Note: the PDK is modified. The flow below ran on IHP SG13G2 with a modified .lib file, in which the cells' delays, pin capacitances and power were randomly rescaled. The results are therefore not those of the original IHP SG13G2. The other PDK files (.lef, .gds, wire RC) are unchanged.

===== config.mk =====
export PLATFORM = ihp-sg13g2
export DESIGN_NAME = spi_reg_bridge_flat
export DESIGN_NICKNAME = d
export VERILOG_FILES = /design/src/rtl/spi_reg_bridge_if.sv /design/src/rtl/spi_reg_bridge.sv /design/src/flat_wrapper.sv
export SDC_FILE = /design/constraint.sdc
export NUM_CORES = 1
export LEC_CHECK = 0
export BUFFER_PORTS_ARGS = -buffer_cell sg13g2_buf_2
export CAP_MARGIN = 30
export CORE_ASPECT_RATIO = 0.6
export CORE_MARGIN = 20
export CORE_UTILIZATION = 35
export DETAILED_ROUTE_END_ITERATION = 10
export GPL_TIMING_DRIVEN = 0
export LIB_FILES = /design/modified/sg13g2_stdcell_typ_1p20V_25C.lib
export PLACE_DENSITY = 0.53
export SLEW_MARGIN = 10
export SYNTH_ARGS = -nofsm -noshare
export SYNTH_HDL_FRONTEND = slang
export SYNTH_SLANG_ARGS = --single-unit

===== constraint.sdc =====
create_clock -name i_clk -period 4.8 [get_ports i_clk]
set_clock_uncertainty 0.2 [all_clocks]
set_input_delay 0.48 -clock i_clk [delete_from_list [all_inputs] [get_ports i_clk]]
set_output_delay 0.48 -clock i_clk [all_outputs]
set_load 0.005 [all_outputs]

===== src/rtl/spi_reg_bridge_if.sv =====
// rtl/spi_reg_bridge_if.sv - byte stream and status signals between the SPI slave and the register bridge
interface spi_reg_bridge_if;
   logic       i_cs_active;
   logic       i_rx_valid;
   logic [7:0] i_rx_data;
   logic [7:0] o_tx_data;
   logic [7:0] o_ctrl;
   logic       o_led;
   logic       o_busy;

   modport master (
      output i_cs_active, i_rx_valid, i_rx_data,
      input  o_tx_data, o_ctrl, o_led, o_busy
   );

   modport slave (
      input  i_cs_active, i_rx_valid, i_rx_data,
      output o_tx_data, o_ctrl, o_led, o_busy
   );
endinterface


===== src/rtl/spi_reg_bridge.sv =====
// rtl/spi_reg_bridge.sv - SPI byte command decoder with 16x8 register bank
// Define SPI_REG_PWM_EN to drive the LED through a DUTY-controlled PWM.
module spi_reg_bridge (
   input  logic             i_clk,
   input  logic             i_rst,
   spi_reg_bridge_if.slave  bus
);
   localparam logic [7:0] DEVICE_ID = 8'hA5;

   typedef enum logic [1:0] {ST_IDLE, ST_CMD, ST_DATA, ST_ERR} state_t;

   state_t      state, state_nxt;
   logic        cs_q;
   logic        wr_q;
   logic [3:0]  addr_q;
   logic [7:0]  regs [16];
   logic        cmd_ok, cmd_bad, data_stb;
   logic [7:0]  rd_data;
   logic [7:0]  tx_data;

   // cs_q resets high so a frame already in progress at reset is not re-entered
   always_ff @(posedge i_clk or posedge i_rst) begin
      if (i_rst) begin
         state <= ST_IDLE;
         cs_q  <= 1'b1;
      end else begin
         state <= state_nxt;
         cs_q  <= bus.i_cs_active;
      end
   end

   always_comb begin
      state_nxt = state;
      cmd_ok    = 1'b0;
      cmd_bad   = 1'b0;
      data_stb  = 1'b0;
      if (!bus.i_cs_active) begin
         state_nxt = ST_IDLE;
      end else begin
         case (state)
            ST_IDLE: if (!cs_q) state_nxt = ST_CMD;
            ST_CMD: begin
               if (bus.i_rx_valid) begin
                  if (|bus.i_rx_data[6:4]) begin
                     state_nxt = ST_ERR;
                     cmd_bad   = 1'b1;
                  end else begin
                     state_nxt = ST_DATA;
                     cmd_ok    = 1'b1;
                  end
               end
            end
            ST_DATA: data_stb = bus.i_rx_valid;
            ST_ERR:  state_nxt = ST_ERR;
            default: state_nxt = ST_IDLE;
         endcase
      end
   end

   // Entry 0 is never written; reads of address 0 return DEVICE_ID instead
   always_ff @(posedge i_clk or posedge i_rst) begin
      if (i_rst) begin
         wr_q   <= 1'b0;
         addr_q <= 4'd0;
         for (int i = 0; i < 16; i++) regs[i] <= 8'h00;
      end else begin
         if (cmd_ok) begin
            wr_q   <= bus.i_rx_data[7];
            addr_q <= bus.i_rx_data[3:0];
         end
         if (cmd_bad && regs[3] != 8'hFF) regs[3] <= regs[3] + 8'd1;
         if (data_stb) begin
            addr_q <= addr_q + 4'd1;
            if (wr_q && addr_q != 4'd0)
               regs[addr_q] <= (addr_q == 4'd3) ? 8'h00 : bus.i_rx_data;
         end
      end
   end

   assign rd_data = (addr_q == 4'd0) ? DEVICE_ID : regs[addr_q];

   always_comb begin
      tx_data = DEVICE_ID;
      case (state)
         ST_DATA: tx_data = wr_q ? 8'h00 : rd_data;
         ST_ERR:  tx_data = 8'hFF;
         default: tx_data = DEVICE_ID;
      endcase
   end

   assign bus.o_tx_data = tx_data;
   assign bus.o_ctrl    = regs[1];
   assign bus.o_busy    = (state == ST_CMD) || (state == ST_DATA);

`ifdef SPI_REG_PWM_EN
   logic [7:0] pwm_cnt;

   always_ff @(posedge i_clk or posedge i_rst) begin
      if (i_rst) pwm_cnt <= 8'h00;
      else       pwm_cnt <= pwm_cnt + 8'd1;
   end

   assign bus.o_led = regs[1][0] & (pwm_cnt < regs[2]);
`else
   assign bus.o_led = regs[1][0];
`endif
endmodule


===== src/flat_wrapper.sv =====
// flat-port wrapper written by rule: the top's interface ports become plain ports
module spi_reg_bridge_flat 
  (i_clk, i_rst, bus_i_cs_active, bus_i_rx_valid, bus_i_rx_data, bus_o_tx_data, bus_o_ctrl, bus_o_led, bus_o_busy);
  spi_reg_bridge_if bus_i ();
  input  logic i_clk;
  input  logic i_rst;
  input wire logic [$bits(bus_i.i_cs_active)-1:0] bus_i_cs_active;
  input wire logic [$bits(bus_i.i_rx_valid)-1:0] bus_i_rx_valid;
  input wire logic [$bits(bus_i.i_rx_data)-1:0] bus_i_rx_data;
  output wire logic [$bits(bus_i.o_tx_data)-1:0] bus_o_tx_data;
  output wire logic [$bits(bus_i.o_ctrl)-1:0] bus_o_ctrl;
  output wire logic [$bits(bus_i.o_led)-1:0] bus_o_led;
  output wire logic [$bits(bus_i.o_busy)-1:0] bus_o_busy;
  assign bus_i.i_cs_active = bus_i_cs_active;
  assign bus_i.i_rx_valid = bus_i_rx_valid;
  assign bus_i.i_rx_data = bus_i_rx_data;
  assign bus_o_tx_data = bus_i.o_tx_data;
  assign bus_o_ctrl = bus_i.o_ctrl;
  assign bus_o_led = bus_i.o_led;
  assign bus_o_busy = bus_i.o_busy;
  spi_reg_bridge u_core (.i_clk(i_clk), .i_rst(i_rst), .bus(bus_i));
endmodule

===== ihp-sg13g2_excerpts/config.mk =====
# Some lines of ihp-sg13g2/config.mk
# The design's config.mk overrides what is set with ?=.
export DONT_USE_CELLS += \
sg13g2_lgcp_1 \
sg13g2_sighold \
sg13g2_slgcp_1 \
sg13g2_dfrbp_2
export IO_PLACER_V ?= Metal2
export IO_PLACER_H ?= Metal3
export MIN_ROUTING_LAYER    ?= Metal2
export MAX_ROUTING_LAYER    ?= Metal5

===== ihp-sg13g2_excerpts/tech.lef =====
# Some lines of ihp-sg13g2/lef/sg13g2_tech.lef
LAYER Metal1
  TYPE ROUTING ;
  DIRECTION HORIZONTAL ;
  PITCH 0.42 ;
  WIDTH 0.16 ;
END Metal1
LAYER Metal2
  TYPE ROUTING ;
  DIRECTION VERTICAL ;
  PITCH 0.48 ;
  WIDTH 0.20 ;
END Metal2
LAYER Metal3
  TYPE ROUTING ;
  DIRECTION HORIZONTAL ;
  PITCH 0.42 ;
  WIDTH 0.20 ;
END Metal3
LAYER Metal4
  TYPE ROUTING ;
  DIRECTION VERTICAL ;
  PITCH 0.48 ;
  WIDTH 0.20 ;
END Metal4
LAYER Metal5
  TYPE ROUTING ;
  DIRECTION HORIZONTAL ;
  PITCH 0.42 ;
  WIDTH 0.20 ;
END Metal5
# Some lines of ihp-sg13g2/lef/sg13g2_stdcell.lef
SITE CoreSite
  CLASS CORE ;
  SIZE 0.48 BY 3.78 ;
END CoreSite

===== ihp-sg13g2_excerpts/setRC.tcl =====
# Some lines of ihp-sg13g2/setRC.tcl
# Resistance in kohm and capacitance in pF, per um of wire. Final timing uses extracted values instead.
set_layer_rc -layer Metal2 -resistance 2.53519E-03 -capacitance 1.69121E-04
set_layer_rc -layer Metal3 -resistance 1.54329E-03 -capacitance 1.82832E-04
set_layer_rc -layer Metal4 -resistance 6.31424E-04 -capacitance 1.66454E-04
set_layer_rc -layer Metal5 -resistance 6.84051E-04 -capacitance 8.57431E-05
set_wire_rc -signal -resistance 2.07259E-03 -capacitance 1.73072E-04
set_wire_rc -clock -resistance 2.48603E-03 -capacitance 1.44812E-04

===== ihp-sg13g2_excerpts/modified/cells.lib =====
/* Modified .lib (not the original IHP SG13G2 values) */
/* Excerpt of the modified library that the flow read. Cells: for some kinds of gate, the type with
   the most total area after synthesis of run 1. Some cells of the worst setup path after layout of
   run 1 are included. Delay tables are given for some arcs of that path, cut to the rows and
   columns near its slews and loads. Of an arc's conditions, only those that set its delay on the
   path are kept. The other tables are samples, cut to their first index points. Other cells,
   attributes and tables are omitted. */
/* /design/modified/sg13g2_stdcell_typ_1p20V_25C.lib (modified) */
library (sg13g2_stdcell_typ_1p20V_25C) {
  delay_model : table_lookup;
  capacitive_load_unit (1,pf);
  leakage_power_unit : "1pW";
  time_unit : "1ns";
  voltage_unit : "1V";
  nom_voltage : 1.2;
  power_lut_template (POWER_7x7ds1) {
    variable_1 : input_transition_time;
    variable_2 : total_output_net_capacitance;
  }
  lu_table_template (TIMING_DELAY_7x7ds1) {
    variable_1 : input_net_transition;
    variable_2 : total_output_net_capacitance;
  }
  power_lut_template (passive_POWER_7x1ds1) {
    variable_1 : input_transition_time;
  }
  cell (sg13g2_a21oi_1) {
    area : 9.072;
    cell_leakage_power : 76.6996;
    pin (Y) {
      direction : "output";
      function : "!((A1*A2)+B1)";
      timing () {
        related_pin : "A2";
        timing_sense : negative_unate;
        timing_type : combinational;
        cell_rise (TIMING_DELAY_7x7ds1) {
          index_1 ("0.0966, 0.174");
          index_2 ("0.001, 0.0234");
          values ( \
            "0.116374, 0.307492", \
            "0.14019, 0.346466" \
          );
        }
      }
    }
    pin (A1) {
      direction : "input";
      capacitance : 0.00343587;
    }
    pin (A2) {
      direction : "input";
      capacitance : 0.00347642;
    }
    pin (B1) {
      direction : "input";
      capacitance : 0.00328125;
    }
  }
  cell (sg13g2_and2_1) {
    area : 9.072;
    cell_leakage_power : 90.8226;
    pin (X) {
      direction : "output";
      function : "(A*B)";
      timing () {
        related_pin : "A";
        timing_sense : positive_unate;
        timing_type : combinational;
        cell_rise (TIMING_DELAY_7x7ds1) {
          index_1 ("0.0186, 0.0966");
          index_2 ("0.001, 0.0234");
          values ( \
            "0.078231, 0.159397", \
            "0.116215, 0.198529" \
          );
        }
      }
    }
    pin (A) {
      direction : "input";
      capacitance : 0.00236458;
    }
    pin (B) {
      direction : "input";
      capacitance : 0.00235859;
    }
  }
  cell (sg13g2_buf_1) {
    area : 7.2576;
    pin (X) {
      direction : "output";
      function : "A";
      timing () {
        related_pin : "A";
        timing_sense : positive_unate;
        timing_type : combinational;
        cell_rise (TIMING_DELAY_7x7ds1) {
          index_1 ("0.0186, 0.0966");
          index_2 ("0.0234, 0.039, 0.0648, 0.108, 0.18");
          values ( \
            "0.123387, 0.170013, 0.246976, 0.375537, 0.589803", \
            "0.159674, 0.206376, 0.283218, 0.411976, 0.626138" \
          );
        }
      }
    }
    pin (A) {
      direction : "input";
      capacitance : 0.00185598;
    }
  }
  cell (sg13g2_buf_2) {
    area : 9.072;
    cell_leakage_power : 127.081;
    pin (X) {
      direction : "output";
      function : "A";
      timing () {
        related_pin : "A";
        timing_sense : positive_unate;
        timing_type : combinational;
        cell_fall (TIMING_DELAY_7x7ds1) {
          index_1 ("0.0186, 0.0966, 0.174, 0.3294");
          index_2 ("0.001, 0.0468");
          values ( \
            "0.065321, 0.131148", \
            "0.104142, 0.171359", \
            "0.129665, 0.19892", \
            "0.165672, 0.240019" \
          );
        }
      }
    }
    pin (A) {
      direction : "input";
      capacitance : 0.00214779;
    }
  }
  cell (sg13g2_buf_4) {
    area : 14.5152;
    pin (X) {
      direction : "output";
      function : "A";
      timing () {
        related_pin : "A";
        timing_sense : positive_unate;
        timing_type : combinational;
        cell_rise (TIMING_DELAY_7x7ds1) {
          index_1 ("0.0186, 0.0966, 0.174, 0.3294, 0.6408");
          index_2 ("0.001, 0.0936");
          values ( \
            "0.0758231, 0.156725", \
            "0.120441, 0.202609", \
            "0.152014, 0.236827", \
            "0.199037, 0.289592", \
            "0.267926, 0.36767" \
          );
        }
      }
    }
    pin (A) {
      direction : "input";
      capacitance : 0.00303576;
    }
  }
  cell (sg13g2_dfrbpq_1) {
    area : 48.9888;
    cell_leakage_power : 265.468;
    pin (Q) {
      direction : "output";
      function : "IQ";
      timing () {
        related_pin : "CLK";
        timing_sense : non_unate;
        timing_type : rising_edge;
        cell_rise (TIMING_DELAY_7x7ds1) {
          index_1 ("0.0186, 0.0966");
          index_2 ("0.001, 0.0234, 0.039");
          values ( \
            "0.254789, 0.361136, 0.431741", \
            "0.316029, 0.423314, 0.494108" \
          );
        }
      }
    }
    pin (CLK) {
      direction : "input";
      capacitance : 0.00268659;
      internal_power () {
        rise_power (passive_POWER_7x1ds1) {
          index_1 ("0.0186, 0.0966, 0.174");
          values ( \
            "0.00729089, 0.00703593, 0.00705335" \
          );
        }
      }
    }
    pin (D) {
      direction : "input";
      capacitance : 0.00137703;
    }
    pin (RESET_B) {
      direction : "input";
      capacitance : 0.00493406;
    }
    ff (IQ,IQN) {
      clear : "RESET_B'";
      clocked_on : "CLK";
      next_state : "D";
    }
  }
  cell (sg13g2_inv_1) {
    area : 5.4432;
    cell_leakage_power : 22.6812;
    pin (Y) {
      direction : "output";
      function : "!(A)";
      timing () {
        related_pin : "A";
        timing_sense : negative_unate;
        timing_type : combinational;
        cell_rise (TIMING_DELAY_7x7ds1) {
          index_1 ("0.0186, 0.0966, 0.174");
          index_2 ("0.001, 0.0234");
          values ( \
            "0.0271454, 0.112064", \
            "0.0525801, 0.16814", \
            "0.0652863, 0.21256" \
          );
        }
      }
    }
    pin (A) {
      direction : "input";
      capacitance : 0.00246601;
    }
  }
  cell (sg13g2_mux2_1) {
    area : 18.144;
    cell_leakage_power : 155.194;
    pin (X) {
      direction : "output";
      function : "(!S*A0)+(S*A1)";
      internal_power () {
        related_pin : "S";
        rise_power (POWER_7x7ds1) {
          index_1 ("0.0186, 0.0966, 0.174");
          index_2 ("0.001, 0.0234");
          values ( \
            "0.00653527, 0.00680931", \
            "0.00646951, 0.00672965", \
            "0.00644705, 0.00665621" \
          );
        }
      }
    }
    pin (A0) {
      direction : "input";
      capacitance : 0.00222444;
    }
    pin (A1) {
      direction : "input";
      capacitance : 0.00230769;
    }
    pin (S) {
      direction : "input";
      capacitance : 0.00404025;
    }
  }
  cell (sg13g2_mux4_1) {
    area : 38.1024;
    pin (X) {
      direction : "output";
      function : "(A0*(!S0*!S1))+(A1*(S0*!S1))+(A2*(!S0*S1))+(A3*(S0*S1))";
      timing () {
        related_pin : "S1";
        timing_sense : negative_unate;
        timing_type : combinational;
        when : "(A1 * !A3 * S0)";
        cell_fall (TIMING_DELAY_7x7ds1) {
          index_1 ("0.174, 0.3294");
          index_2 ("0.001, 0.0234");
          values ( \
            "0.291365, 0.430473", \
            "0.34435, 0.483574" \
          );
        }
      }
    }
    pin (A0) {
      direction : "input";
      capacitance : 0.00222592;
    }
    pin (A1) {
      direction : "input";
      capacitance : 0.00220779;
    }
    pin (A2) {
      direction : "input";
      capacitance : 0.00222484;
    }
    pin (A3) {
      direction : "input";
      capacitance : 0.00227425;
    }
    pin (S0) {
      direction : "input";
      capacitance : 0.00659902;
    }
    pin (S1) {
      direction : "input";
      capacitance : 0.00401444;
    }
  }
  cell (sg13g2_nand3_1) {
    area : 9.072;
    cell_leakage_power : 36.6176;
    pin (Y) {
      direction : "output";
      function : "!(A*B*C)";
      timing () {
        related_pin : "C";
        timing_sense : negative_unate;
        timing_type : combinational;
        cell_fall (TIMING_DELAY_7x7ds1) {
          index_1 ("0.0966, 0.174");
          index_2 ("0.001, 0.0234");
          values ( \
            "0.125997, 0.34012", \
            "0.151831, 0.380278" \
          );
        }
      }
      internal_power () {
        related_pin : "C";
        rise_power (POWER_7x7ds1) {
          index_1 ("0.0186, 0.0966, 0.174");
          index_2 ("0.001, 0.0234, 0.039");
          values ( \
            "0.00149016, 0.00149771, 0.00147261", \
            "0.00135564, 0.00143011, 0.00142643", \
            "0.00139358, 0.00139437, 0.00141451" \
          );
        }
      }
    }
    pin (A) {
      direction : "input";
      capacitance : 0.0025342;
    }
    pin (B) {
      direction : "input";
      capacitance : 0.00264835;
    }
    pin (C) {
      direction : "input";
      capacitance : 0.00262167;
    }
  }
  cell (sg13g2_nor2_1) {
    area : 7.2576;
    cell_leakage_power : 33.1694;
    pin (Y) {
      direction : "output";
      function : "!(A+B)";
      timing () {
        related_pin : "A";
        timing_sense : negative_unate;
        timing_type : combinational;
        cell_rise (TIMING_DELAY_7x7ds1) {
          index_1 ("0.0186, 0.0966, 0.174");
          index_2 ("0.001, 0.0234, 0.039");
          values ( \
            "0.0406895, 0.167729, 0.254815", \
            "0.0636423, 0.197919, 0.285297", \
            "0.076114, 0.22426, 0.312753" \
          );
        }
      }
    }
    pin (A) {
      direction : "input";
      capacitance : 0.00252376;
    }
    pin (B) {
      direction : "input";
      capacitance : 0.00242282;
    }
  }
  cell (sg13g2_o21ai_1) {
    area : 9.072;
    cell_leakage_power : 82.316;
    pin (Y) {
      direction : "output";
      function : "!((A1+A2)*B1)";
      timing () {
        related_pin : "A1";
        timing_sense : negative_unate;
        timing_type : combinational;
        cell_rise (TIMING_DELAY_7x7ds1) {
          index_1 ("0.0186, 0.0966");
          index_2 ("0.001, 0.0234, 0.039");
          values ( \
            "0.0875624, 0.292951, 0.433589", \
            "0.124906, 0.335402, 0.47641" \
          );
        }
      }
    }
    pin (A1) {
      direction : "input";
      capacitance : 0.00313554;
    }
    pin (A2) {
      direction : "input";
      capacitance : 0.00310676;
    }
    pin (B1) {
      direction : "input";
      capacitance : 0.00298496;
    }
  }
  cell (sg13g2_or3_1) {
    area : 12.7008;
    cell_leakage_power : 42.673;
    pin (X) {
      direction : "output";
      function : "(A+B+C)";
      timing () {
        related_pin : "A";
        timing_sense : positive_unate;
        timing_type : combinational;
        cell_rise (TIMING_DELAY_7x7ds1) {
          index_1 ("0.0186, 0.0966");
          index_2 ("0.001, 0.0234, 0.039");
          values ( \
            "0.105872, 0.216803, 0.288487", \
            "0.172925, 0.284502, 0.356121" \
          );
        }
      }
    }
    pin (A) {
      direction : "input";
      capacitance : 0.0028796;
    }
    pin (B) {
      direction : "input";
      capacitance : 0.00280567;
    }
    pin (C) {
      direction : "input";
      capacitance : 0.00266742;
    }
  }
}

# results with the modified .lib
# [Word-level counts from Yosys, hierarchy flattened]
# Index checks and enable logic that the tools add are counted.
# W data, S select, Z words.
[word_totals] register_bits=136 input_bits=12 wordCells=74
[classes] add_sub_neg=2 n_lt_le_gt_ge=2 n_eq_ne=8 mux=30 n_bitwise=1 reduce_logical=11
[ops] cell="$mux W104" n=2
[ops] cell="$bwmux W128" n=1
[ops] cell="$mux W8" n=7
[ops] cell="$bmux W8 S4" n=1
[ops] cell="$demux W8 S4" n=1
[ops] cell="$pmux W8 S2" n=1
[ops] cell="$mux W1" n=11
[ops] cell="$add A8 B1 Y8 const B" n=1
[ops] cell="$mux W4" n=2
[ops] cell="$ne A8 B8 Y1 const B" n=1
[ops] cell="$mux W2" n=3
[ops] cell="$ne A3 B3 Y1 const B" n=2
[ops] cell="$pmux W2 S3" n=1
[ops] cell="$ge A5 B5 Y1 const B" n=1
[ops] cell="$lt A5 B1 Y1 const B" n=1
[ops] cell="$not A4 Y5" n=1
[ops] cell="$add A4 B1 Y4 const B" n=1
[ops] cell="$eq A2 B2 Y1 const B" n=2
[ops] cell="$eq A4 B2 Y1 const B" n=1
[ops] cell="$logic_not A4 Y1" n=1
[ops] cell="$ne A4 B1 Y1 const B" n=1
[ops] cell="$reduce_bool A4 Y1" n=1
[ops] cell="$logic_and A1 B1 Y1" n=3
[ops] cell="$reduce_and A3 Y1" n=1
[ops] cell="other kinds (6)" n=6

# [Longest topological paths before layout]
# Gate-level depths: netlist of run 1.
[logic_depth] ltp_word=10 ltp_mapped=8 ltp_nobuf=4

# [Least setup slack after synthesis of run 1]
# OpenSTA, ideal clock, no wires.
[synth_timing] kind="register -> output" startpoint="register u_core.addr_q[0]" endpoint="output bus_o_tx_data[0]" t_arrival_ps=1392 required_time_ps=4120 path_slack_ps=2728 stages_incl_launch_ff=7 path_cell_list="dfrbpq_1 > buf_2 > buf_4 > buf_2 > mux4_1 > a21oi_1 > nand3_1"
[synth_via] elab_chain_len=7 elab_cells_between_ends=8
[synth_lines] element="start: declaration" line_no="spi_reg_bridge.sv:15" text="logic [3:0] addr_q;"
[synth_lines] element="start signal: assignment" line_no="spi_reg_bridge.sv:69" text="addr_q <= bus.i_rx_data[3:0];"
[synth_lines] element="start signal: assignment" line_no="spi_reg_bridge.sv:73" text="addr_q <= addr_q + 4'd1;"
[synth_lines] element="$not A4 Y5 (implied by the code)" line_no="spi_reg_bridge.sv:80" text="assign rd_data = (addr_q == 4'd0) ? DEVICE_ID : regs[addr_q];"
[synth_lines] element="$bmux W8 S4" line_no="spi_reg_bridge.sv:80"
[synth_lines] element="$mux W8 (implied by the code) (2 in series)" line_no="spi_reg_bridge.sv:80"
[synth_lines] element="$mux W8 *" line_no="spi_reg_bridge.sv:80"
[synth_lines] element="$mux W8 *" line_no="spi_reg_bridge.sv:85" text="ST_DATA: tx_data = wr_q ? 8'h00 : rd_data;"
[synth_lines] element="$pmux W8 S2 *" line_no="spi_reg_bridge.sv:84" text="case (state)"
[synth_lines] element="end: declaration" line_no="flat_wrapper.sv:10" text="output wire logic [$bits(bus_i.o_tx_data)-1:0] bus_o_tx_data;"
# Every way passes the cells marked *; elsewhere a longest branch is shown, timed or not. The select of a mux whose other input is x is not followed.

# [Final worst setup path of run 1]
[layout_timing] startpoint="register u_core.addr_q[1]" endpoint="output bus_o_tx_data[5]"
# Same word-level chain as after synthesis.

# [The excerpt's cells in the synthesized netlist of run 1]
[synth_cell_usage] lib_cell="dfrbpq_1" n=128 total_area_um2=6270.6
[synth_cell_usage] lib_cell="mux2_1" n=136 total_area_um2=2467.6
[synth_cell_usage] lib_cell="mux4_1" n=19 total_area_um2=723.9
[synth_cell_usage] lib_cell="nand3_1" n=40 total_area_um2=362.9
[synth_cell_usage] lib_cell="buf_2" n=36 total_area_um2=326.6
[synth_cell_usage] lib_cell="buf_1" n=23 total_area_um2=166.9
[synth_cell_usage] lib_cell="buf_4" n=11 total_area_um2=159.7
[synth_cell_usage] lib_cell="a21oi_1" n=17 total_area_um2=154.2
[synth_cell_usage] lib_cell="and2_1" n=17 total_area_um2=154.2
[synth_cell_usage] lib_cell="nor2_1" n=14 total_area_um2=101.6
[synth_cell_usage] lib_cell="inv_1" n=15 total_area_um2=81.6
[synth_cell_usage] lib_cell="o21ai_1" n=7 total_area_um2=63.5
[synth_cell_usage] lib_cell="or3_1" n=3 total_area_um2=38.1
[synth_cell_usage] lib_cell="other types (17)" n=89 total_area_um2=919.7
[synth_cell_usage] lib_cell="total" n=555 total_area_um2=11991.1

# [Worst setup path after layout of run 1, arc by arc]
# Loads are pin plus wire capacitance. Wire resistance can move a delay away from a plain table lookup.
[layout_launch] kind="register -> output" launch_clock_arrival_ns=0.3606
[layout_path_arcs] lib_cell="dfrbpq_1" pins="CLK -> Q" edges="rise -> rise" wire_delay_in_ns=0.0000 input_transition_ns=0.0254 fanout=1 load_cap_pF=0.0060 arc_delay_ns=0.2838 t_out_ns=0.6444
[layout_path_arcs] lib_cell="buf_4" pins="A -> X" edges="rise -> rise" wire_delay_in_ns=0.0001 input_transition_ns=0.0571 fanout=5 load_cap_pF=0.0434 arc_delay_ns=0.1345 t_out_ns=0.7790
[layout_path_arcs] lib_cell="buf_4" pins="A -> X" edges="rise -> rise" wire_delay_in_ns=0.0014 input_transition_ns=0.0629 fanout=3 load_cap_pF=0.0452 arc_delay_ns=0.1393 t_out_ns=0.9198
[layout_path_arcs] lib_cell="buf_1" pins="A -> X" edges="rise -> rise" wire_delay_in_ns=0.0000 input_transition_ns=0.0649 fanout=8 load_cap_pF=0.0795 arc_delay_ns=0.3116 t_out_ns=1.2314
[layout_path_arcs] lib_cell="buf_4" pins="A -> X" edges="rise -> rise" wire_delay_in_ns=0.0013 input_transition_ns=0.3495 fanout=3 load_cap_pF=0.0352 arc_delay_ns=0.2366 t_out_ns=1.4693
[layout_path_arcs] lib_cell="buf_1" pins="A -> X" edges="rise -> rise" wire_delay_in_ns=0.0001 input_transition_ns=0.0666 fanout=8 load_cap_pF=0.0803 arc_delay_ns=0.3142 t_out_ns=1.7836
[layout_path_arcs] lib_cell="buf_2" pins="A -> X" edges="rise -> rise" wire_delay_in_ns=0.0018 input_transition_ns=0.3531 fanout=3 load_cap_pF=0.0334 arc_delay_ns=0.2257 t_out_ns=2.0111
[layout_path_arcs] lib_cell="buf_1" pins="A -> X" edges="rise -> rise" wire_delay_in_ns=0.0001 input_transition_ns=0.0907 fanout=8 load_cap_pF=0.0565 arc_delay_ns=0.2553 t_out_ns=2.2666
[layout_path_arcs] lib_cell="mux4_1" pins="S1 -> X" edges="rise -> fall" wire_delay_in_ns=0.0009 input_transition_ns=0.2507 fanout=1 load_cap_pF=0.0095 arc_delay_ns=0.3700 t_out_ns=2.6374
[layout_path_arcs] lib_cell="a21oi_1" pins="A2 -> Y" edges="fall -> rise" wire_delay_in_ns=0.0002 input_transition_ns=0.1096 fanout=1 load_cap_pF=0.0068 arc_delay_ns=0.1709 t_out_ns=2.8085
[layout_path_arcs] lib_cell="nand3_1" pins="C -> Y" edges="rise -> fall" wire_delay_in_ns=0.0001 input_transition_ns=0.1217 fanout=1 load_cap_pF=0.0060 arc_delay_ns=0.1829 t_out_ns=2.9914
[layout_path_arcs] lib_cell="buf_2" pins="A -> X" edges="fall -> fall" wire_delay_in_ns=0.0001 input_transition_ns=0.1196 fanout=1 load_cap_pF=0.0086 arc_delay_ns=0.1230 t_out_ns=3.1145
[layout_path_end] t_arrival_ns=3.1146 required_time_ns=4.1200 path_slack_ns=1.0054

# results with the modified .lib
==> results summary, run 1 <==
The run finished, with violations left. The checks that failed: max-fanout violations. The area fraction of the dominant cell type after synthesis is 0.523. The first-pass GRT wire length came out at 41400 um.

The count of nets left with antenna violations once routing finished came out at 0. On the critical path, the stage with the largest delay is an instance of mux4_1. Pin placement for this block handled 30 I/O pins. For this run, the number of standard cells in the final layout without fillers is 681. The final count of pins violating max slew came out at 0. After detailed routing, no signal wire sits above Metal5. The total grt overflow is 0. The routed length on Metal2 came out at 12100 um.

Detailed routing placed a total of 14800 um of wire on Metal3. The cell total after placement is 632. The leakage power is 562 nW. The number of nets produced by synthesis is 567. The ratio of final minimum period to clock period came out at 0.791. The total of warnings raised by yosys came out at 1. The floorplan row count came out at 37. The congestion estimate from routability-driven global placement came to 0.478. The power per standard cell area came out at 206 nW/um^2. The number of detailed-routing iterations run before antenna repair is 5. Tap insertion was completed with 0 tapcells. The later pin in the worst-skew pair is clocked with a latency of 0.37 ns. In this design, the largest share of critical-path delay is due to buffers and inverters. The number of global-route vias before repair is 5294. For this configuration, the core starts out at a cell density of 0.359.

The count of buffers added on input and output ports is 29. The proportion of synthesized chip area in sequential cells came out at 0.523. After clock tree synthesis, the flow added hold-fix buffers numbering 0. The slew at the pin closest to its max-slew limit came out at 0.399 ns. The capturing element type of the critical path is an output port. Walking the worst path, the cells encountered are buf_4 -> buf_4 -> buf_1 -> buf_4 -> buf_1 -> buf_2 -> buf_1 -> mux4_1 -> a21oi_1 -> nand3_1 -> buf_2. The commonest cells after synthesis are mux2_1 (136), dfrbpq_1 (128), nand3_1 (40), buf_2 (36), buf_1 (23). Measured along the x axis, the die boundary spans 279 um. The remaining design rule violation count came out at 0. The startpoint kind of the worst setup timing path is a flop. Summed over all nets, wire length on Metal4 after detailed routing comes to 452 um. The post-synthesis sequential element count is 128. The final setup violation count came out at 0. The average vias per placed instance is 6.96.

The largest area contributor in the synthesized netlist is dfrbpq_1. The CTS clock-pin slew for the worst setup and hold paths came out at 0.03 ns. The placement-stage worst setup slack is 1.40 ns. Setup repair after global routing left no endpoint under its margin. The count of clock tree sinks is 128. The cell area after synthesis is 12000 um^2.

The cell at the root of the clock tree is buf_8. Among all flip-flop cells after synthesis, the most frequent one is dfrbpq_1. The most critical setup path has its startpoint at u_core.addr_q[1]. The worst hold-check slack came out at 0.120 ns.

The initial antenna violation count came out at 0. The largest fanout on the critical path is 8. Clock tree synthesis inserted a total of 49 buffers. At the worst endpoint, the required time is 4.12 ns.

The placed wire-length estimate after detailed placement is 20800 um. The number of setup buffers added after CTS is 0. The die boundary height came out at 183 um. The largest single stage delay on the critical path is 0.37 ns. The design draws 2.91 mW.

The number of design-rule violations left by the first detailed-router iteration is 198. The headroom to the max-slew limit is 0.841. The post-synthesis average cell area came out at 21.6 um^2.

Once routing completed, OpenROAD measured the worst setup slack at 1.01 ns. The relative area change from synthesis to final layout is 17.6%. The number of max-fanout violations in the final report is 1. After clock tree synthesis, the repair step resized 0 gates. The final critical delay including setup and external delays is 3.79 ns. In the post-synthesis netlist, the cell with the most instances is mux2_1. Across the run, the number of max-cap violations was 0. In this run the worst hold path is classified as in2reg. The global-route usage over all layers came out at 0.0733. The number of distinct standard cells referenced by the synthesized netlist came out at 30. The start point of the worst hold path is bus_i_cs_active. The placeable core region is 33400 um^2. The critical path buffer and inverter count is 8.

The fill cell total of the finished layout is 1950. The routed wire length came out at 27700 um. The data arrival at the endpoint of the critical path came out at 3.11 ns. The maximum level of the CTS H-tree is 5. The maximum number of buffers from clock root to sink is 3.

Dividing the detail-routed wire length by the instance count gives 40.7 um. The total inserted antenna cells is 0. The fraction of layout cells with a size suffix above 1 is 0.191.

The detailed-route via count came out at 4742. The worst voltage drop across the vdd grid came out at 3.75 mV. The critical path in this run is classified as reg2out. The die covers 51200 um^2. The clock tree from TritonCTS is built. The number of cells produced by synthesis is 555. The maximum achievable frequency is 264 MHz. The maximum number of pins on one net before global-route repair came out at 17.

Yosys attributes the largest share of cell area to dfrbpq_1 (52%), mux2_1 (21%), mux4_1 (6.0%). The worst register-to-register path begins at u_core.addr_q[1]. The net count of the finished layout is 695. The number of endpoints with negative hold slack in the final report is 0.
==> flip-flops by register name, indices dropped and copies added (netlist names) <==
name	cells
u_core.cs_q	1
u_core.wr_q	1
u_core.state	2
u_core.bus.o_ctrl	8
u_core.regs	112
u_core.addr_q	4
==> where the power goes <==
| group | internal, mW | total, mW | switching (mW) |
|---|---|---|---|
| Sequential | 0.998 | 1.02 | 0.0199 |
| Clock | 1.02 | 1.39 | 0.366 |
| Combinational | 0.217 | 0.501 | 0.283 |
==> cells by family (layout without fill, tap and decap cells) <==
group / count (synthesis) / count (layout) / share of synthesized area
muxes: 155 / 155 / 0.266
and+or+nand+nor: 149 / 149 / 0.115
DFF: 128 / 128 / 0.523
buffers and inverters: 87 / 213 / 0.0652
AOI/OAI and AO/OA: 36 / 36 / 0.0302
==> through the flow <==
step	TNS (ns)	util	instance area, um^2
global placement	-68.45	0.367	12300
finish	0	0.423	14100
CTS	0	0.423	14100
floorplan	0	-	12000
global route	0	0.423	14100
detailed placement	0	0.378	12600
==> cell usage in the layout, fill, tap and decap left out <==
cell,count
a221oi_1,2
a22oi_1,6
a21o_1,4
buf_1,71
nand4_1,11
nand2_1,17
nor3_1,8
buf_16,16
buf_4,11
and3_1,2
o21ai_1,7
a21oi_1,17
or2_1,3
nand3b_1,2
nor2b_1,7
nand2b_1,14
inv_1,15
nand3_1,40
nor2_1,14
nor2b_2,1
buf_2,65
and2_1,17
mux4_1,19
nor3_2,2
nor4_1,5
or3_1,3
buf_8,35
mux2_1,136
dfrbpq_1,128
and4_1,1
or4_1,2
==> metal layers <==
metal   vias to the layer above  GRT usage
Metal4                        8   0.000679
Metal1                     2339          -
Metal5                        -    0.00135
Metal3                       93      0.142
Metal2                     2302      0.149
==> cell type report <==
cell class,count,area [um^2],area share
plain buffers,72,700,0.0496
clock buffers,49,1500,0.107
inverters,15,81.6,0.00579
flip-flops and latches,128,6270,0.445
repair buffers,77,611,0.0433
multi-input cells,340,4940,0.350
==> path summary, 6_finish.rpt <==
path | to | slack, ns | depth (start not counted)
min in group asynchronous | u_core.regs[9] | 0.66 | 4
worst max-delay path | bus_o_tx_data[5] | 1.01 | 11
worst min-delay path | u_core.cs_q | 0.12 | 2
worst min register to register | u_core.state[0] | 0.28 | 2
max in group asynchronous | u_core.regs[12] | 3.06 | 6
worst max register to register | u_core.regs[12] | 1.88 | 9
Power figures use the tool's default switching activity.
==> run 2, diff against run 1 <==
ABC_AREA = 1   (was unset)
PLACE_DENSITY = 0.54   (was 0.53)
clock period = 3.47 ns   (was 4.8 ns; I/O delays follow)
# results with the modified .lib
==> results summary, run 2 <==
By startpoint and endpoint, the worst setup path is classified as reg2out. STA classifies the critical path endpoint as an output port. The area fraction of the dominant cell type after synthesis came out at 0.513.

In the global route stage, Metal3 resource usage came out at 0.163. The cell sitting at the root of the clock tree is a buf_8. The worst voltage drop across the vdd grid came out at 9.10 mV. The repair_antennas step left the layout with diodes totalling 0. The count of maximum capacitance violations is 0.

The cell area that synthesis handed to floorplanning was 12200 um^2. The setup TNS came out at 0 ns. In this run the power density over the cells is 285 nW/um^2. The number of flip-flops in the largest register is 112.

The ratio of final minimum period to clock period is 0.887. The first-pass GRT wire length is 45700 um. The die is 185 um tall. The tree built by TritonCTS fans out to 128 sinks.

The number of cells produced by synthesis is 808. The worst-case reg-to-reg path depth is 11. From left edge to right edge, the die measures 281 um. The share of the Yosys chip area taken by registers is 0.513. The checks that failed: max-fanout violations.

The routed length per placed instance is 32.7 um. Once detailed placement completed, the half-perimeter wirelength came to 24000 um. The routed wire length came out at 30900 um. In the post-synthesis netlist, the cell with the most instances is nor2_1. The reg-to-reg setup timing slack is 0.71 ns. The path type of the worst min-delay path is in2reg. The global-route usage over all layers is 0.0806.

The number of max-fanout violations in the final report came out at 1. The worst register-to-register path begins at u_core.addr_q[0]. The post-synthesis average cell area came out at 15.1 um^2. In the layout the commonest cells are nor2_1 (220), dfrbpq_1 (128), a21oi_1 (110), nor2b_1 (110), buf_1 (79).

Buffers added to address setup during post-CTS repair amount to 0. The headroom to the max-slew limit came out at 0.832. In this run the worst setup path terminates at bus_o_tx_data[1]. The relative area change from synthesis to final layout is 18.0%. The TritonCTS buffer count is 49. The maximum number of pins on one net before global-route repair came out at 17.

The Metal2 layer usage reported by global route came out at 0.157. TritonCTS built the clock tree. The I/O pin count is 30. The final critical delay including setup and external delays came out at 3.08 ns. By area the synthesized netlist is led by dfrbpq_1 (51%), nor2_1 (13%), a21oi_1 (8.2%). The count of nets left with antenna violations after detail routing came out at 0. The largest area contributor in the synthesized netlist is dfrbpq_1. The total of warnings raised by yosys came out at 1.

The clock latency of the later-clocked register in the worst-skew pair came out at 0.37 ns. For this run, the leading register cell type out of synthesis is dfrbpq_1. The H-tree was split into 5 levels.

The launching element of the worst setup path is u_core.addr_q[0]. The worst flop-to-flop path endpoint is u_core.regs[89]. For this run, the top clock speed supported by timing is 325 MHz. The post-synthesis sequential element count came out at 128. For this run, design rule violations remaining after detail routing come to 0. The initial core utilization came out at 0.363. The fill cell total of the finished layout is 2110. The power after layout came out at 4.11 mW. In this run the worst path has a maximum fanout of 8. The number of global-route vias before repair came out at 6143. The flow ran to the end, but the final reports show violations. Summed over all cells, the static leakage comes to 549 nW. The number of endpoints with negative hold slack in the final report came out at 0. The startpoint kind of the worst setup timing path is a flop. In the synthesized netlist, the cells that appear most often are nor2_1 (220), dfrbpq_1 (128), a21oi_1 (110), nor2b_1 (110), inv_1 (66). The register with the most flip-flops in the final layout is u_core.regs. The data arrival at the endpoint of the critical path came out at 2.53 ns.

In the final design database the tool counted 959 nets. The floorplan row count is 37. The average vias per placed instance came out at 5.94. The number of well taps came out at 0.

The final count of pins violating max slew is 0. The total grt overflow came out at 0. Setup violations remaining at the end of the flow were counted as 0. The library cell used most frequently in the layout, excluding fill and tap cells, is nor2_1. The data required time of the worst path came out at 2.92 ns. Clock-pin slew was measured on the worst setup and hold paths at 0.02 ns. The Metal4 track utilization from global routing is 0. The full die area is 52000 um^2.

For this block, the via count after detailed routing is 5613. The core region is 33700 um^2. The footprint of the flip-flops and latches came out at 6270 um^2. The final weighted congestion in routability-driven placement is 0.485.

The global routing stage identified its most utilized layer as Metal3. The number of distinct standard cells referenced by the synthesized netlist is 25. The initial antenna violation count came to 0. The number of design-rule violations left by the first detailed-router iteration is 213.

The first TritonRoute pass finished after 4 iterations. The slew at the pin closest to its max-slew limit is 0.421 ns. The count of input and output buffers came out at 29.

The combined area of the multi-input logic cells is 4890 um^2. The fraction of layout cells with a size suffix above 1 came out at 0.183. The maximum number of buffers from clock root to sink is 3. Setup repair after global routing left no endpoint under its margin. The number of nets produced by synthesis came out at 820.
run 2: cell count changes in the layout (fill, tap and decap cells not counted), sizes merged, moves of 15 or more:
cell / change
nor2: +241
mux2: -136
a21oi: +109
nor2b: +102
inv: +60
nand3: -40
nor4: +21
mux4: -19
and2: -17
buf: -15
run 2: metal layers:
metal   vias to the layer above  wire length [um]
Metal4                        8               538
Metal5                        -                75
Metal1                     2942                 -
Metal2                     2582             12900
Metal3                       81             17400
run 2: worst max-delay path, stage by stage, from the launching register on:
cell      delay (ns)
dfrbpq_1        0.34
nor2_1          0.11
inv_1           0.25
buf_1           0.19
buf_1           0.26
nor2b_1         0.07
nor4_1          0.34
nor2_1          0.08
nor2_1          0.10
inv_1           0.08
nor2b_1         0.09
nor2_1          0.05
nor2_1          0.06
inv_1           0.05
buf_2           0.08
run 2: logic make-up (layout without fill, tap and decap cells):
| family | Yosys count | count (layout) | synth area share |
|---|---|---|---|
| AO/OA/AOI/OAI | 133 | 133 | 0.107 |
| buffers and inverters | 122 | 259 | 0.0875 |
| flip-flops | 128 | 128 | 0.513 |
| AND/OR/NAND/NOR | 425 | 425 | 0.293 |
run 2: worst min path at each step:
stage                      from               end  slack [ns]  cells after the start
2_1_floorplan  u_core.regs[103]  u_core.regs[103]        0.20                      2
3_3_place_gp   u_core.regs[103]  u_core.regs[103]        0.22                      2
3_5_place_dp    u_core.regs[97]   u_core.regs[97]        0.22                      2
4_1_cts          bus_i_rx_valid   u_core.state[0]        0.01                      4
5_1_grt          bus_i_rx_valid   u_core.state[0]        0.02                      4
6_report         bus_i_rx_valid   u_core.state[0]        0.04                      4
run 2: where the power goes:
group | internal [mW] | total, mW | switching, mW
clock network | 1.42 | 1.94 | 0.525
logic | 0.191 | 0.718 | 0.527
registers | 1.41 | 1.45 | 0.0412
run 2: per-stage QoR:
stage	worst slack, ns	instances	hold slack [ns]	cell area [um^2]	utilization
after floorplan	0.999	808	0.198	12200	-
after global routing	0.0621	945	0.0241	14400	0.428
after CTS	0.321	945	0.0124	14400	0.428
after detailed placement	0.732	895	0.222	12900	0.383
final	0.391	945	0.0420	14400	0.428
after global placement	0.128	837	0.215	12500	0.371
run 2: cell type report:
cell class / instances / area share
Timing Repair Buffer: 88 / 0.0485
Clock buffer: 49 / 0.104
Inverter: 75 / 0.0315
Sequential cell: 128 / 0.434
Multi-Input combinational cell: 558 / 0.339
Buffer: 47 / 0.0427
run 2: repair_timing:
action,4_1_cts,5_1_grt
hold endpoints to repair,2,0
setup endpoints to repair,0,0
resized for setup,0,0
hold buffers,1,0
==> run 3, diff against run 2 <==
CELL_PAD_IN_SITES_DETAIL_PLACEMENT = 2   (was unset)
CELL_PAD_IN_SITES_GLOBAL_PLACEMENT = 2   (was unset)
PLACE_DENSITY = 0.76   (was 0.54)
# results with the modified .lib
==> results summary, run 3 (same netlist as run 2, synthesis figures left out) <==
The net switching share of the total power is 0.274. The number of global-route vias before repair is 6634. After detailed routing, the average wire length per cell comes to 37.8 um. The number of detailed-routing iterations run before antenna repair is 5. The average vias per placed instance came out at 6.24. The final count of pins violating max slew is 0. The ratio of final minimum period to clock period came out at 0.892.

The power dissipated by switching net loads is 1.14 mW. The CTS clock-pin slew for the worst setup and hold paths is 0.03 ns. The routed wire length is 35700 um. The standard cell with the maximum stage delay on the critical path is dfrbpq_1. Summed over all layers, the global routing overflow is 0. The worst flop-to-flop path endpoint is u_core.regs[27]. The worst-case reg-to-reg path depth is 11. The HPWL after detailed placement is 27700 um. The cell at the root of the clock tree is buf_8. The most common library cell in the layout ignoring fill and taps is nor2_1. In this run the post-CTS setup repair buffer count came out at 0.

The routed length on Metal2 came out at 17200 um. The worst setup path is of the reg2out kind. The relative contribution of sequential cells to total power came out at 0.350.

In this run the power density over the cells is 288 nW/um^2. Counting stages on the worst path, the most repeated cell is nor2_1. At the end of the flow the core is filled with cells to 0.428. The I/O pin count is 30. The slew at the pin closest to its max-slew limit is 0.465 ns.

The number of endpoints with negative hold slack in the final report came to 0. The tightest min-delay check is of the in2reg type. The run finished, with violations left. Traced cell by cell, the critical path runs through nor2_1 -> inv_1 -> buf_1 -> buf_1 -> nor2b_1 -> nor4_1 -> nor2_1 -> nor2_1 -> inv_1 -> nor2b_1 -> nor2_1 -> nor2_1 -> inv_1 -> buf_2. The fraction of layout cells with a size suffix above 1 is 0.183. The clock net in this run drives a total of 128 sinks. STA classifies the critical path startpoint as a flop.

The relative area change from synthesis to final layout came out at 18.0%. Summed over all cells, the static leakage comes to 544 nW. The net count of the finished layout is 959. The die covers 52000 um^2. Routability-driven placement finished with a final weighted congestion of 0.475. On the worst path, the slowest cell contributes a delay of 0.35 ns. Setup repair after global routing left no endpoint under its margin. The longest clock path from root to sink contains 3 buffers. The maximum level of the CTS H-tree came out at 5. The worst setup path is captured at an output port. Timing would allow up to 323 MHz. The startpoint identified for the worst hold timing path is bus_i_rx_valid. Across every metal layer, demand over resource in global routing totals 0.0917.

The core region is 33700 um^2. The die outline width is 281 um. Setup violations remaining at the end of the flow were counted as 0. The routed length on Metal4 came out at 550 um. The final reports fail on max-fanout violations.

Data on the critical path arrives at its endpoint at 2.55 ns. The placed instance area is 12900 um^2. In this run the register-to-register setup slack is 0.62 ns. The number of instances on the worst hold path is 4.

The worst hold path terminates at u_core.state[0]. The setup TNS came out at 0 ns. Along the worst path, the maximum fanout reaches 8. The count of nets left with antenna violations once routing finished came out at 0. Ranked by flip-flop count, first place goes to u_core.regs. The detailed-route via count came out at 5900. The library cells used most frequently in the layout, excluding fill and tap cells, are nor2_1 (220), dfrbpq_1 (128), a21oi_1 (110), nor2b_1 (110), buf_1 (79).

The TritonCTS buffer count is 49. The total length of routed Metal3 wires is 17900 um. The clock latency of the later-clocked register in the worst-skew pair is 0.37 ns.

The post-route cell area came out at 14400 um^2. The critical register-to-register path startpoint is u_core.addr_q[0]. The die boundary height came out at 185 um. The worst pin sits at a relative slew slack of 0.814. The remaining design rule violation count is 0. The initial antenna violation count is 0. The clock tree from TritonCTS is built. The number of max-fanout violations in the final report came out at 1. After layout, the minimum clock period comes to 3.09 ns. The total inserted antenna cells is 0. The data required time of the worst path came out at 2.92 ns.

The floorplan row count is 37. The first global-routing pass estimated 53000 um of wire. The combinational cell fraction of total power is 0.179. The number of flip-flops in the largest register is 112. Entering global routing, the biggest net connects 17 pins.

In this run, the number of DRC markers left after iteration 0 of detailed routing was 199. The number of well taps came out at 0. The worst voltage drop across the vdd grid came out at 6.32 mV.

The share of total power dissipated in the clock network is 0.471. Internal power comes to 3.02 mW. The initial core utilization is 0.363. The count of input and output buffers is 29. Max-cap violations in this run came to 0.
-- run 3: cell counts in the layout (fill, tap and decap cells not counted) --
No cell type changed its count.
-- run 3: power groups by stage --
stage	sequential (mW)	combinational, mW	clock [mW]
after floorplan	1.45	0.380	0
after global placement	1.47	0.640	0
after detailed placement	1.46	0.731	0
after CTS	1.45	0.744	1.95
after global routing	1.46	0.825	2.03
final	1.45	0.745	1.96
-- run 3: layout make-up --
class                           instances  area, um^2
Buffer                                 47         617
Sequential cell                       128        6270
Multi-Input combinational cell        558        4890
Inverter                               75         455
Clock buffer                           49        1500
Timing Repair Buffer                   88         700
Fill cell                            2233       19300
-- run 3: worst max path at each step --
stage	from	to	slack, ns	cells after the start
after CTS	u_core.addr_q[0]	bus_o_tx_data[6]	0.35	14
after detailed placement	u_core.addr_q[0]	u_core.regs[12]	0.70	11
after global routing	u_core.addr_q[0]	bus_o_tx_data[6]	0.1	14
final	u_core.addr_q[0]	bus_o_tx_data[6]	0.38	14
after global placement	i_rst	u_core.regs[99]	0.20	2
after floorplan	i_rst	u_core.addr_q[0]	1.0	1
-- run 3: timing repair --
action / in CTS / in global routing
hold buffers: 1 / 0
gates resized for setup: 0 / 0
endpoints found under the hold margin: 1 / 0
-- run 3: through the flow --
stage / worst slack [ns] / hold WS (ns) / instances / total power [mW]
3_5_place_dp: 0.697 / 0.224 / 895 / 2.19
5_1_grt: 0.0951 / 0.0758 / 945 / 4.32
3_3_place_gp: 0.196 / 0.215 / 837 / 2.10
6_report: 0.376 / 0.0729 / 945 / 4.16
2_1_floorplan: 0.999 / 0.198 / 808 / 1.83
4_1_cts: 0.349 / 0.0647 / 945 / 4.15
-- run 3: layer usage --
metal,up-vias,GRT usage,part of all wire
Metal5,-,0,0.00073
Metal3,91,0.166,0.50
Metal2,2857,0.204,0.48
Metal1,2948,-,-
Metal4,4,0.00102,0.015
-- run 3: critical path: cells and delay by family, from the launching register on --
family	cells	cell delay (ns)
and+or+nand+nor	8	0.84
DFF	1	0.35
buffers and inverters	6	0.99
